`src/rtl/mem_arbiter.sv`:
```
// mem_arbiter: shares one single-ported memory between the fetch stage
// (instruction reads) and the memory stage (loads/stores). Data side has
// priority; a requester is never granted two cycles in a row, so the other
// side always gets a turn when both keep requesting.
// Build option: define ARB_STARVE_EN to add a fetch starvation counter that
// forces a fetch grant after STARVE_MAX consecutive lost cycles.
module mem_arbiter #(
  parameter int MEM_LAT    = 1,
  parameter int STARVE_MAX = 4
) (
  input  logic        clk,
  input  logic        rst_n,
  input  logic        if_req,
  input  logic [15:0] if_addr,
  output logic        if_gnt,
  output logic [15:0] if_rdata,
  output logic        if_rvalid,
  input  logic        d_req,
  input  logic        d_we,
  input  logic [15:0] d_addr,
  input  logic [15:0] d_wdata,
  output logic        d_gnt,
  output logic [15:0] d_rdata,
  output logic        d_rvalid,
  output logic [15:0] mem_addr,
  output logic [15:0] mem_wdata,
  output logic        mem_re,
  output logic        mem_we,
  input  logic [15:0] mem_rdata
);

  typedef enum logic {IDLE = 1'b0, ISSUE = 1'b1} state_t;

  // owner encoding used in the latched request and the return pipeline
  localparam logic OWN_IF = 1'b0;
  localparam logic OWN_D  = 1'b1;

  state_t      state_reg, state_next;
  logic        owner_reg, owner_next;
  logic        we_reg, we_next;
  logic [15:0] addr_reg, addr_next;
  logic [15:0] wdata_reg, wdata_next;

  logic        if_elig, d_elig;
  logic        fetch_prio;
  logic        if_win, d_win;

  logic [MEM_LAT-1:0] ret_valid_reg;
  logic [MEM_LAT-1:0] ret_owner_reg;
  logic               ret_valid, ret_owner;
  logic [15:0]        if_rdata_reg, d_rdata_reg;

  // a requester holding req during its own gnt cycle is still finishing the
  // previous transfer and must not be granted again
  assign if_elig = if_req && !if_gnt;
  assign d_elig  = d_req && !d_gnt;

`ifdef ARB_STARVE_EN
  localparam int CW = $clog2(STARVE_MAX + 1);
  logic [CW-1:0] starve_cnt_reg;

  // count consecutive edges where fetch waits without being granted/issued
  always_ff @(posedge clk or negedge rst_n) begin
    if (!rst_n) begin
      starve_cnt_reg <= '0;
    end else if (!if_req || if_gnt || if_win) begin
      starve_cnt_reg <= '0;
    end else if (starve_cnt_reg < CW'(STARVE_MAX)) begin
      starve_cnt_reg <= starve_cnt_reg + CW'(1);
    end
  end

  assign fetch_prio = (starve_cnt_reg >= CW'(STARVE_MAX));
`else
  assign fetch_prio = 1'b0;
`endif

  // arbitration and next-state: pick a winner among eligible requesters
  always_comb begin
    state_next = IDLE;
    owner_next = owner_reg;
    we_next    = we_reg;
    addr_next  = addr_reg;
    wdata_next = wdata_reg;
    if_win     = 1'b0;
    d_win      = 1'b0;
    if (if_elig && (fetch_prio || !d_elig)) begin
      if_win = 1'b1;
    end else if (d_elig) begin
      d_win = 1'b1;
    end
    if (if_win) begin
      state_next = ISSUE;
      owner_next = OWN_IF;
      we_next    = 1'b0;
      addr_next  = if_addr;
      wdata_next = '0;
    end else if (d_win) begin
      state_next = ISSUE;
      owner_next = OWN_D;
      we_next    = d_we;
      addr_next  = d_addr;
      wdata_next = d_wdata;
    end
  end

  // state register plus the latched winning request
  always_ff @(posedge clk or negedge rst_n) begin
    if (!rst_n) begin
      state_reg <= IDLE;
      owner_reg <= OWN_IF;
      we_reg    <= 1'b0;
      addr_reg  <= '0;
      wdata_reg <= '0;
    end else begin
      state_reg <= state_next;
      owner_reg <= owner_next;
      we_reg    <= we_next;
      addr_reg  <= addr_next;
      wdata_reg <= wdata_next;
    end
  end

  // memory strobes and grants exist only while an access is being issued
  assign if_gnt    = (state_reg == ISSUE) && (owner_reg == OWN_IF);
  assign d_gnt     = (state_reg == ISSUE) && (owner_reg == OWN_D);
  assign mem_we    = d_gnt && we_reg;
  assign mem_re    = (state_reg == ISSUE) && !(owner_reg == OWN_D && we_reg);
  assign mem_addr  = addr_reg;
  assign mem_wdata = wdata_reg;

  // return pipeline: one stage per cycle of memory latency; a read issued in
  // cycle N leaves the last stage in cycle N+MEM_LAT, aligned with mem_rdata
  genvar gi;
  generate
    for (gi = 0; gi < MEM_LAT; gi++) begin : g_ret
      if (gi == 0) begin : g_head
        // capture the read issued this cycle (stores leave a bubble)
        always_ff @(posedge clk or negedge rst_n) begin
          if (!rst_n) begin
            ret_valid_reg[gi] <= 1'b0;
            ret_owner_reg[gi] <= OWN_IF;
          end else begin
            ret_valid_reg[gi] <= mem_re;
            ret_owner_reg[gi] <= owner_reg;
          end
        end
      end else begin : g_stage
        // shift the in-flight read one stage closer to its return
        always_ff @(posedge clk or negedge rst_n) begin
          if (!rst_n) begin
            ret_valid_reg[gi] <= 1'b0;
            ret_owner_reg[gi] <= OWN_IF;
          end else begin
            ret_valid_reg[gi] <= ret_valid_reg[gi-1];
            ret_owner_reg[gi] <= ret_owner_reg[gi-1];
          end
        end
      end
    end
  endgenerate

  assign ret_valid = ret_valid_reg[MEM_LAT-1];
  assign ret_owner = ret_owner_reg[MEM_LAT-1];
  assign if_rvalid = ret_valid && (ret_owner == OWN_IF);
  assign d_rvalid  = ret_valid && (ret_owner == OWN_D);

  // remember the last returned word per requester so non-owners see it held
  always_ff @(posedge clk or negedge rst_n) begin
    if (!rst_n) begin
      if_rdata_reg <= '0;
      d_rdata_reg  <= '0;
    end else begin
      if (if_rvalid) if_rdata_reg <= mem_rdata;
      if (d_rvalid)  d_rdata_reg  <= mem_rdata;
    end
  end

  // returning data is forwarded in the same cycle it appears on mem_rdata
  assign if_rdata = if_rvalid ? mem_rdata : if_rdata_reg;
  assign d_rdata  = d_rvalid  ? mem_rdata : d_rdata_reg;

endmodule
```
`config.mk`:
```
export PLATFORM = asap7
export DESIGN_NAME = mem_arbiter
export DESIGN_NICKNAME = d
export VERILOG_FILES = /design/src/rtl/mem_arbiter.sv
export SDC_FILE = /design/constraint.sdc
export NUM_CORES = 1
export LEC_CHECK = 0
export BUFFER_PORTS_ARGS = -buffer_cell BUFx2_ASAP7_75t_R
export CORE_MARGIN = 1
export CORE_UTILIZATION = 45
export CORNER = TC
export CTS_BUF_LIST = BUFx8_ASAP7_75t_R
export DETAILED_ROUTE_END_ITERATION = 8
export HOLD_SLACK_MARGIN = 8.0
export PLACE_DENSITY = 0.74
export SYNTH_ARGS = -nofsm -noshare
export SYNTH_HDL_FRONTEND = slang
export SYNTH_SLANG_ARGS = --single-unit
```
`constraint.sdc`:
```
# times in ps, capacitances in fF
create_clock -name clk -period 280 [get_ports clk]
set_input_delay 28 -clock clk [delete_from_list [all_inputs] [get_ports clk]]
set_output_delay 28 -clock clk [all_outputs]
set_load 2 [all_outputs]
```
* After elaboration in Yosys (flattened, before gate mapping)
Index checks and enable logic that the tools add are counted.
Word-level totals: register bits after elaboration 69, bits of input ports 69, output and inout bits 70, logic and storage cells 41
Cells by class: muxes and demuxes 15, bitwise gates (word level) 2, reductions and logical operators 15
Operators with widths (count):
- 2-to-1 mux 16 bit | 6
- logical AND 1 bit | 10
- 2-to-1 mux 1 bit | 9
- zero test 1 bit | 4
- NOT 1 bit | 2
- nonzero test 2 bit | 1

* Longest topological paths before layout
Gate-level depths: netlist of run 1.
depth in word-level cells 8, mapped depth 6, depth with buffers taken out 3

* Worst setup path before layout of run 1
No wires, ideal clock.
path type register to register, from register state_reg, to register wdata_reg[2] (netlist: mem_wdata[2]), library setup time 20.7 ps, arrival 206.0 ps, data required time 259.3 ps, path slack 53.3 ps, stages on the path, launching flop included 6, path buffers 2, clock period less this slack 226.7 ps, path through DFFASRHQNx1 -> BUFx6f -> OAI21x1 -> BUFx3 -> AND3x1 -> AO221x2
On the way: longest elaborated chain between the ends 7, elaborated cells between the ends (all ways) 13, those cells by class 4 x mux; 9 x reduce/logical
Ends and longest elaborated chain:
- from (decl) | RTL line 38 | state_t state_reg, state_next;
- from (signal assigned) | RTL line 116 | state_reg <= state_next;
- logical AND 1 bit | RTL line 126 | assign d_gnt = (state_reg == ISSUE) && (owner_reg == OWN_D);
- zero test 1 bit | RTL line 56 | assign d_elig = d_req && !d_gnt;
- logical AND 1 bit | RTL line 56
- zero test 1 bit | RTL line 87 | if (if_elig && (fetch_prio || !d_elig)) begin
- logical AND 1 bit | RTL line 87
- 2-to-1 mux 1 bit | RTL line 87
- 2-to-1 mux 16 bit or nonzero test 2 bit (tied branches)
- to (signal assigned) | RTL line 120 | wdata_reg <= wdata_next;
- to (decl) | RTL line 42 | logic [15:0] wdata_reg, wdata_next;
Several ways; a longest one is shown, not always the timed one. A chain may end at the register's enable or synchronous reset.

* Final worst setup path of run 1
from register ret_valid_reg (netlist: ret_valid), to output port d_rdata[1]
On the way: longest elaborated chain between the ends 2
Ends and longest elaborated chain:
- from (decl) | RTL line 48 | logic [MEM_LAT-1:0] ret_valid_reg;
- from (signal, indexed assignment) | RTL line 144 | ret_valid_reg[gi] <= mem_re;
- logical AND 1 bit | RTL line 166 | assign d_rvalid = ret_valid && (ret_owner == OWN_D);
- 2-to-1 mux 16 bit
- to (decl) | RTL line 23 | output logic [15:0] d_rdata,
No other way between the ends.

==> impl_metrics.json, run 1 <==
{
  "clock_latency_ps": 53,
  "synth.most_common_cell": "DFFASRHQNx1",
  "fmax_mhz": 3660,
  "coreArea_um2": 107,
  "worstSetupStartpointType": "flop",
  "cts_buffers": 9,
  "clk_pin_slew_worst_paths_ps": 16,
  "cts_tree": "done",
  "hold_path_class": "in2async",
  "ir_drop_mv": 6.57,
  "hpwl_um": 865,
  "final_cells": 663,
  "die-height_um": 12.5,
  "drt_iter0_markers": 113,
  "grt_max_degree": 34,
  "min_period_over_period": 0.975,
  "syn_avg_cell_area_um2": 0.152,
  "critPathArrivalTime_ps": 245,
  "clock_sinks": 69,
  "synth_top_flop_cell": "DFFASRHQNx1",
  "synth_commonest_cells": "DFFASRHQNx1 (69), INVx1 (55), OA21x2 (33)",
  "powerDensity_mw_per_mm2": 15300,
  "io_pins": 139,
  "fin_crit_ps": 273,
  "grt_pass1_wl_um": 1880,
  "setup_violations": 0,
  "htreeDepth": 3,
  "yosysSeqAreaShare": 0.528,
  "via_per_inst": 6.41,
  "num_rows": 38,
  "cp_data_required_time_ps": 252,
  "drive_gt1_frac": 0.504,
  "grt_overflow": 0,
  "p_total_w": 0.00107,
  "power.leakage_nw": 46.8,
  "synth_top_area_frac": 0.528,
  "yosysWarnings": 1,
  "finalHoldViolations": 0,
  "vias": 4252,
  "wl_m4_um": 166,
  "antenna_cells": 0,
  "grt_pass1_vias": 4104,
  "die_area_um2": 156,
  "synthesis.area_um2": 49.6,
  "track_usage": 0.0941,
  "async_reset_ff_frac": 1.00,
  "dpl.cell_count": 596,
  "fin_nets": 651,
  "fill_cells": 578,
  "slew_headroom": 0.567,
  "ys_ff_latch": 69,
  "route.m3.wl_um": 555,
  "finalClockSkew_ps": 3.32,
  "wl_um": 1180,
  "drv_slew": 0,
  "syn_to_final_growth_pct": 41.0,
  "path_class": "reg2out",
  "drtPass1Iterations": 4,
  "die_width_um": 12.5,
  "final_antenna_net_count": 0,
  "slowest_delay_ps": 66,
  "port_buffers": 138,
  "cts_root_buf": "BUFx8",
  "worstPathCellList": "OR2x2 -> BUFx12f -> NAND2x1 -> OA21x2 -> BUFx2",
  "clockBufferDepth": 2,
  "drcViolationCount": 0,
  "yosys.cell_types.count": 23,
  "hold_ws_ps": 8.88,
  "critPathCaptureType": "primary output",
  "start_util": 0.463,
  "place_congestion": 0.554,
  "synth_largest_area_cell": "DFFASRHQNx1",
  "status": "completed",
  "worstMarginPinSlew_ps": 138,
  "wl_m2_um": 389,
  "maxCapViolations": 0,
  "wl_per_cell_um": 1.79,
  "crit_fanout": 33,
  "crit_slowest_cell": "DFFASRHQNx1",
  "r2r_slack_ps": 30,
  "synthTopCellsByArea": "DFFASRHQNx1 (53%), AO221x2 (7.4%), OA21x2 (6.8%), INVx1 (4.9%), OA211x2 (4.0%)",
  "syn_inst": 326
}
==> area by class of cell <==
cell class	count	area [µm²]	area share
well taps	76	2.22	0.0317
clock buffers	9	1.57	0.0225
tie cells	69	3.02	0.0432
flip-flops and latches	69	26.2	0.374
clock inverters	7	0.496	0.00709
inverters	56	2.46	0.0353
multi-input cells	175	18.7	0.267
repair buffers	202	15.3	0.219
==> what timing repair did <==
action,CTS,global route
endpoints found under the setup margin,32,32
gates resized for setup,2,3
hold buffers,50,0
hold endpoints to repair,77,0
setup buffers,0,1
==> cell families after synthesis <==
family          count (synthesis)  share of synthesized area
buf+inv                        81                     0.0956
flops                          69                      0.528
simple gates                   73                      0.129
other cells                     1                   0.000883
compound gates                102                      0.247
==> worst max-delay path: cells and delay by family, from the launching register on <==
family	cells	cell delay, ps
compound gates	1	24
buf+inv	2	48
flops	1	66
simple gates	2	49
==> metrics by stage <==
stage	setup slack (ps)	area [µm²]	TNS [ps]	util
global placement	38.8	63.8	0	0.597
global route	-1.74	69.9	-5.63	0.654
CTS	-6.98	69.7	-87.2	0.652
floorplan	53.3	52.5	0	-
detailed placement	34.1	63.8	0	0.597
finish	7.03	69.9	0	0.654
==> report_power, final <==
group	switching (W)	total (W)	internal, W
sequential	0.0000371	0.000410	0.000373
clock	0.000111	0.000229	0.000118
combinational	0.000216	0.000429	0.000213
==> worst paths after layout <==
path	from	to	cells past startpoint
setup / recovery	ret_valid$_DFF_PN0_	d_rdata[1]	5
max in group asynchronous	rst_n	if_rdata_reg[14]$_DFF_PN0_	3
hold reg to reg	d_rdata_reg[14]$_DFF_PN0_	d_rdata_reg[14]$_DFF_PN0_	2
setup reg to reg	owner_reg$_DFFE_PN0P_	mem_wdata[2]$_DFFE_PN0P_	3
hold / removal	rst_n	if_rdata_reg[15]$_DFF_PN0_	2
min in group clk	if_addr[3]	mem_addr[3]$_DFFE_PN0P_	3
==> per-layer routing <==
layer / up-vias / global-route usage / part of all wire
M5: 0 / 0.0344 / 0.062
M2: 2262 / 0.198 / 0.33
M6: 0 / 0 / 0
M7: - / 0 / 0
M3: 347 / 0.184 / 0.47
M4: 81 / 0.0487 / 0.14
M1: 1562 / - / -
==> placed cells by master (no fill, tap or decap) <==
cell type	n
AND2x2	1
AND3x1	17
AND3x2	1
AO21x1	17
AO221x1	10
AO221x2	23
AOI21x1	1
BUFx12f	1
BUFx2	188
BUFx3	10
BUFx6f	3
BUFx8	9
DFFASRHQNx1	69
INVx1	55
INVx2	4
INVx3	3
INVx5	1
NAND2x1	17
NOR2x1	18
NOR2x2	1
OA211x2	17
OA21x2	33
OAI21x1	1
OR2x2	1
OR3x1	17
TIEHIx1	69
Power figures use the tool's default switching activity.
==> inputs of run 2 (changes only) <==
Settings changed: CTS_CLUSTER_DIAMETER from default to 8, REMOVE_ABC_BUFFERS from default to 1.
==> impl_metrics.json, run 2 (synthesis results as in run 1) <==
{
  "clock_sinks": 69,
  "final_common_cell": "BUFx2",
  "finalHoldViolations": 0,
  "fill_cells": 528,
  "drv_slew": 0,
  "drt_iter0_markers": 168,
  "grt_max_degree": 39,
  "die_area_um2": 156,
  "num_rows": 38,
  "htreeDepth": 3,
  "r2r_slack_ps": 41,
  "worstSetupEndpoint": "d_rdata[10]",
  "slew_headroom": 0.617,
  "tns_ps": 0,
  "maxCapViolations": 0,
  "mostFrequentLayoutCells": "BUFx2 (187), DFFASRHQNx1 (69), TIEHIx1 (69)",
  "cts_root_buf": "BUFx8",
  "place_congestion": 0.538,
  "worstPathCellList": "OR2x2 -> BUFx16f -> NAND2x1 -> OA21x2 -> BUFx2",
  "finalClockSkew_ps": 2.66,
  "vias": 4328,
  "drive_gt1_frac": 0.515,
  "layout_setup_ws_ps": 7.51,
  "rsz0062_at_grt": "true",
  "io_pins": 139,
  "crit_fanout": 17,
  "setup_violations": 0,
  "worst-r2r-cell-count": 4,
  "wl_per_cell_um": 1.81,
  "via_per_inst": 6.48,
  "slowest_delay_ps": 65,
  "port_buffers": 138,
  "min_period_over_period": 0.973,
  "die-height_um": 12.5,
  "fin_crit_ps": 272,
  "grt_pass1_wl_um": 1890,
  "worstSetupStartpointType": "flop",
  "hpwl_um": 838,
  "clock_latency_ps": 52,
  "track_usage": 0.0950,
  "final_antenna_net_count": 0,
  "use_m3": 0.187,
  "hold_path_class": "in2reg",
  "clockBufferDepth": 2,
  "coreArea_um2": 107,
  "fin_nets": 656,
  "cts_tree": "done",
  "grt_overflow": 0,
  "wl_um": 1210,
  "grt_pass1_vias": 4052,
  "powerDensity_mw_per_mm2": 15500,
  "cp_data_required_time_ps": 252,
  "r2r-end": "mem_wdata[12]$_DFFE_PN0P_",
  "min-delay-start": "if_addr[15]",
  "critPathArrivalTime_ps": 244,
  "status": "completed",
  "fmax_mhz": 3670,
  "cts_buffers": 9,
  "crit_slowest_cell": "DFFASRHQNx1",
  "die_width_um": 12.5,
  "critPathCaptureType": "primary output",
  "worstMarginPinSlew_ps": 123,
  "path_class": "reg2out",
  "crit_path_start": "ret_valid$_DFF_PN0_",
  "drcViolationCount": 0,
  "use_m2": 0.200,
  "ir_drop_mv": 7.37,
  "syn_to_final_growth_pct": 43.4,
  "drtPass1Iterations": 5,
  "grt_use_m4": 0.0453,
  "clk_pin_slew_worst_paths_ps": 16,
  "antenna_cells": 0,
  "power.leakage_nw": 48.5,
  "start_util": 0.463,
  "pre_cts_ws_ps": 38.6,
  "reg2reg_from": "state_reg$_DFF_PN0_",
  "grt.busiest_layer": "M2"
}
## run 2: repair_timing
action | CTS | global route
gates resized for setup | 4 | 11
gates cloned | 0 | 1
endpoints found under the setup margin | 16 | 33
setup buffers | 0 | 7
hold buffers | 50 | 0
hold endpoints to repair | 82 | 0
pin swaps | 0 | 2
## run 2: worst max-delay path, delay by kind of cell (launching register included)
kind	cells	cell delay [ps]
flip-flops	1	65
AND/OR/NAND/NOR	2	49
buffers and inverters	2	49
AO/OA/AOI/OAI	1	25
## run 2: through the flow
step	hold WS (ps)	utilization	instances	total power, W	area [µm²]
after CTS	14.9	0.651	660	0.00108	69.6
after global routing	13.7	0.664	668	0.00114	71.0
after floorplan	6.84	-	369	0.000673	50.3
after global placement	55.8	0.595	594	0.000823	63.7
final	15.6	0.664	668	0.00110	71.0
after detailed placement	56.4	0.595	594	0.000828	63.7
## run 2: per-layer routing
layer  wire length, µm  up-vias
M7                   0        -
M6                   0        0
M5                  61        0
M4                 189       69
M3                 571      374
M2                 390     2313
M1                   -     1572
## run 2: cell type report
cell class | count | area, µm² | share of cell area
Clock buffer | 10 | 1.75 | 0.0246
Clock inverter | 6 | 0.452 | 0.00636
Inverter | 56 | 2.46 | 0.0347
Multi-Input combinational cell | 175 | 18.9 | 0.266
Sequential cell | 69 | 26.2 | 0.368
Tap cell | 76 | 2.22 | 0.0312
Tie cell | 69 | 3.02 | 0.0425
Timing Repair Buffer | 207 | 16.1 | 0.226
## run 2: worst min path at each step
| stage | end | slack, ps | depth (start not counted) |
|---|---|---|---|
| 3_3_place_gp | mem_addr[4]$_DFFE_PN0P_ | 56 | 2 |
| 2_1_floorplan | d_rdata_reg[0]$_DFF_PN0_ | 7 | 0 |
| 6_report | mem_addr[15]$_DFFE_PN0P_ | 16 | 3 |
| 5_1_grt | mem_addr[4]$_DFFE_PN0P_ | 14 | 3 |
| 4_1_cts | mem_addr[15]$_DFFE_PN0P_ | 15 | 3 |
| 3_5_place_dp | mem_addr[0]$_DFFE_PN0P_ | 56 | 2 |
## run 2: power breakdown
part / switching, W / internal, W / total (W)
clock network: 0.000112 / 0.000129 / 0.000242
logic: 0.000221 / 0.000227 / 0.000448
registers: 0.0000387 / 0.000373 / 0.000411
total: 0.000372 / 0.000729 / 0.00110
==> inputs of run 3 (changes only) <==
Settings changed: CORE_UTILIZATION 45 to 52, PLACE_DENSITY 0.74 to 0.83.
==> impl_metrics.json, run 3 (synthesis results as in run 1) <==
{
  "track_usage": 0.106,
  "grt_pass1_wl_um": 1920,
  "final_util": 0.763,
  "grt_overflow": 0,
  "num_rows": 35,
  "port_buffers": 138,
  "drive_gt1_frac": 0.503,
  "die_width_um": 11.8,
  "min_period_over_period": 0.979,
  "drv_slew": 0,
  "final_common_cell": "BUFx2",
  "clk_pin_slew_worst_paths_ps": 16,
  "die-height_um": 11.8,
  "wl_m4_um": 193,
  "finalHoldViolations": 0,
  "critPathArrivalTime_ps": 246,
  "crit_slowest_cell": "DFFASRHQNx1",
  "drtPass1Iterations": 6,
  "rsz0062_at_grt": "false",
  "die_area_um2": 138,
  "io_pins": 139,
  "power.leakage_nw": 47.3,
  "fill_cells": 435,
  "fin_crit_ps": 274,
  "start_util": 0.540,
  "powerDensity_mw_per_mm2": 15600,
  "worstPathCellList": "OR2x2 -> BUFx12f -> NAND2x1 -> OA21x2 -> BUFx2",
  "hpwl_um": 842,
  "maxCapViolations": 0,
  "tns_ps": 0,
  "clockBufferDepth": 2,
  "cts_buffers": 9,
  "grt_max_degree": 49,
  "drt_iter0_markers": 211,
  "syn_to_final_growth_pct": 41.4,
  "grt_pass1_vias": 4095,
  "setup_violations": 0,
  "clock_sinks": 69,
  "crit_path_start": "ret_valid$_DFF_PN0_",
  "hold_path_class": "in2async",
  "coreArea_um2": 91.9,
  "cp_data_required_time_ps": 252,
  "path_class": "reg2out",
  "cts_tree": "done",
  "fin_nets": 650,
  "vias": 4203,
  "status": "completed",
  "critPathCaptureType": "primary output",
  "fmax_mhz": 3650,
  "slew_headroom": 0.646,
  "crit_buf_inv": 2,
  "cts_root_buf": "BUFx8",
  "drcViolationCount": 0,
  "dpl.cell_count": 587,
  "route.m3.wl_um": 562,
  "mostFrequentLayoutCells": "BUFx2 (189), DFFASRHQNx1 (69), TIEHIx1 (69)",
  "worstSetupStartpointType": "flop",
  "via_per_inst": 6.41,
  "wl_um": 1180,
  "wl_per_cell_um": 1.80,
  "reg2reg_from": "state_reg$_DFF_PN0_",
  "clock_latency_ps": 52,
  "cp_top_family": "flip-flops",
  "slowest_delay_ps": 64,
  "worstMarginPinSlew_ps": 113,
  "htreeDepth": 3,
  "place_congestion": 0.556,
  "antenna_cells": 0,
  "crit_fanout": 33,
  "final_cells": 656,
  "wl_m2_um": 372,
  "finalClockSkew_ps": 2.70,
  "final_antenna_net_count": 0,
  "ir_drop_mv": 5.78
}
run 3: cell count changes in the layout (fill, tap and decap cells not counted), sizes merged:
cell  before  now
BUF      217  211
run 3: path summary, 6_finish.rpt:
check                                                  to  slack, ps  depth (start not counted)
worst max-delay path                          d_rdata[11]          6                          5
worst min-delay path                   we_reg$_DFFE_PN0P_         14                          3
worst max register to register   mem_wdata[6]$_DFFE_PN0P_         33                          4
worst min register to register   d_rdata_reg[6]$_DFF_PN0_         67                          2
max in group asynchronous       mem_wdata[13]$_DFFE_PN0P_        227                          3
min in group clk                  mem_addr[3]$_DFFE_PN0P_         15                          3
run 3: area by class of cell:
class                   instances  area, µm²  share of cell area
inverters                      56       2.46              0.0352
clock inverters                 6      0.569             0.00812
clock buffers                  10       1.75              0.0250
repair buffers                201       15.4               0.220
flip-flops and latches         69       26.2               0.373
tie cells                      69       3.02              0.0431
well taps                      70       2.04              0.0291
multi-input cells             175       18.7               0.267
run 3: tightest hold or removal path, cell delays in order:
cell	delay (ps)
BUFx2	13
BUFx2	21
BUFx6f	34
run 3: report_power, final:
| part | internal [W] | switching [W] | leakage, nW |
|---|---|---|---|
| Sequential | 0.000372 | 0.0000358 | 12.4 |
| Combinational | 0.000216 | 0.000218 | 31.9 |
| Clock | 0.000133 | 0.000119 | 3.08 |
| Total | 0.000721 | 0.000373 | 47.3 |
run 3: stage by stage:
| stage | area (µm²) | hold WS, ps | worst slack [ps] | total power (W) |
|---|---|---|---|---|
| after detailed placement | 63.5 | 45.4 | 36.2 | 0.000828 |
| after CTS | 69.6 | 14.1 | 0.234 | 0.00109 |
| final | 70.1 | 13.7 | 5.78 | 0.00109 |
| after floorplan | 50.3 | 6.84 | -21.0 | 0.000673 |
| after global routing | 70.1 | 13.5 | 1.47 | 0.00113 |
| after global placement | 63.5 | 44.4 | 42.0 | 0.000821 |
run 3: repair_timing:
action | CTS | global route
setup endpoints to repair | 16 | 32
resized for setup | 2 | 5
endpoints found under the hold margin | 70 | 0
hold buffers | 51 | 0
setup buffers | 0 | 2
run 3: metal layers:
layer  GRT usage  vias to the layer above  share of wire
M3         0.207                      375           0.47
M7             0                        -              0
M5        0.0372                        0          0.046
M6             0                        0              0
M2         0.230                     2206           0.31
M4        0.0500                       62           0.16
M1             -                     1560              -
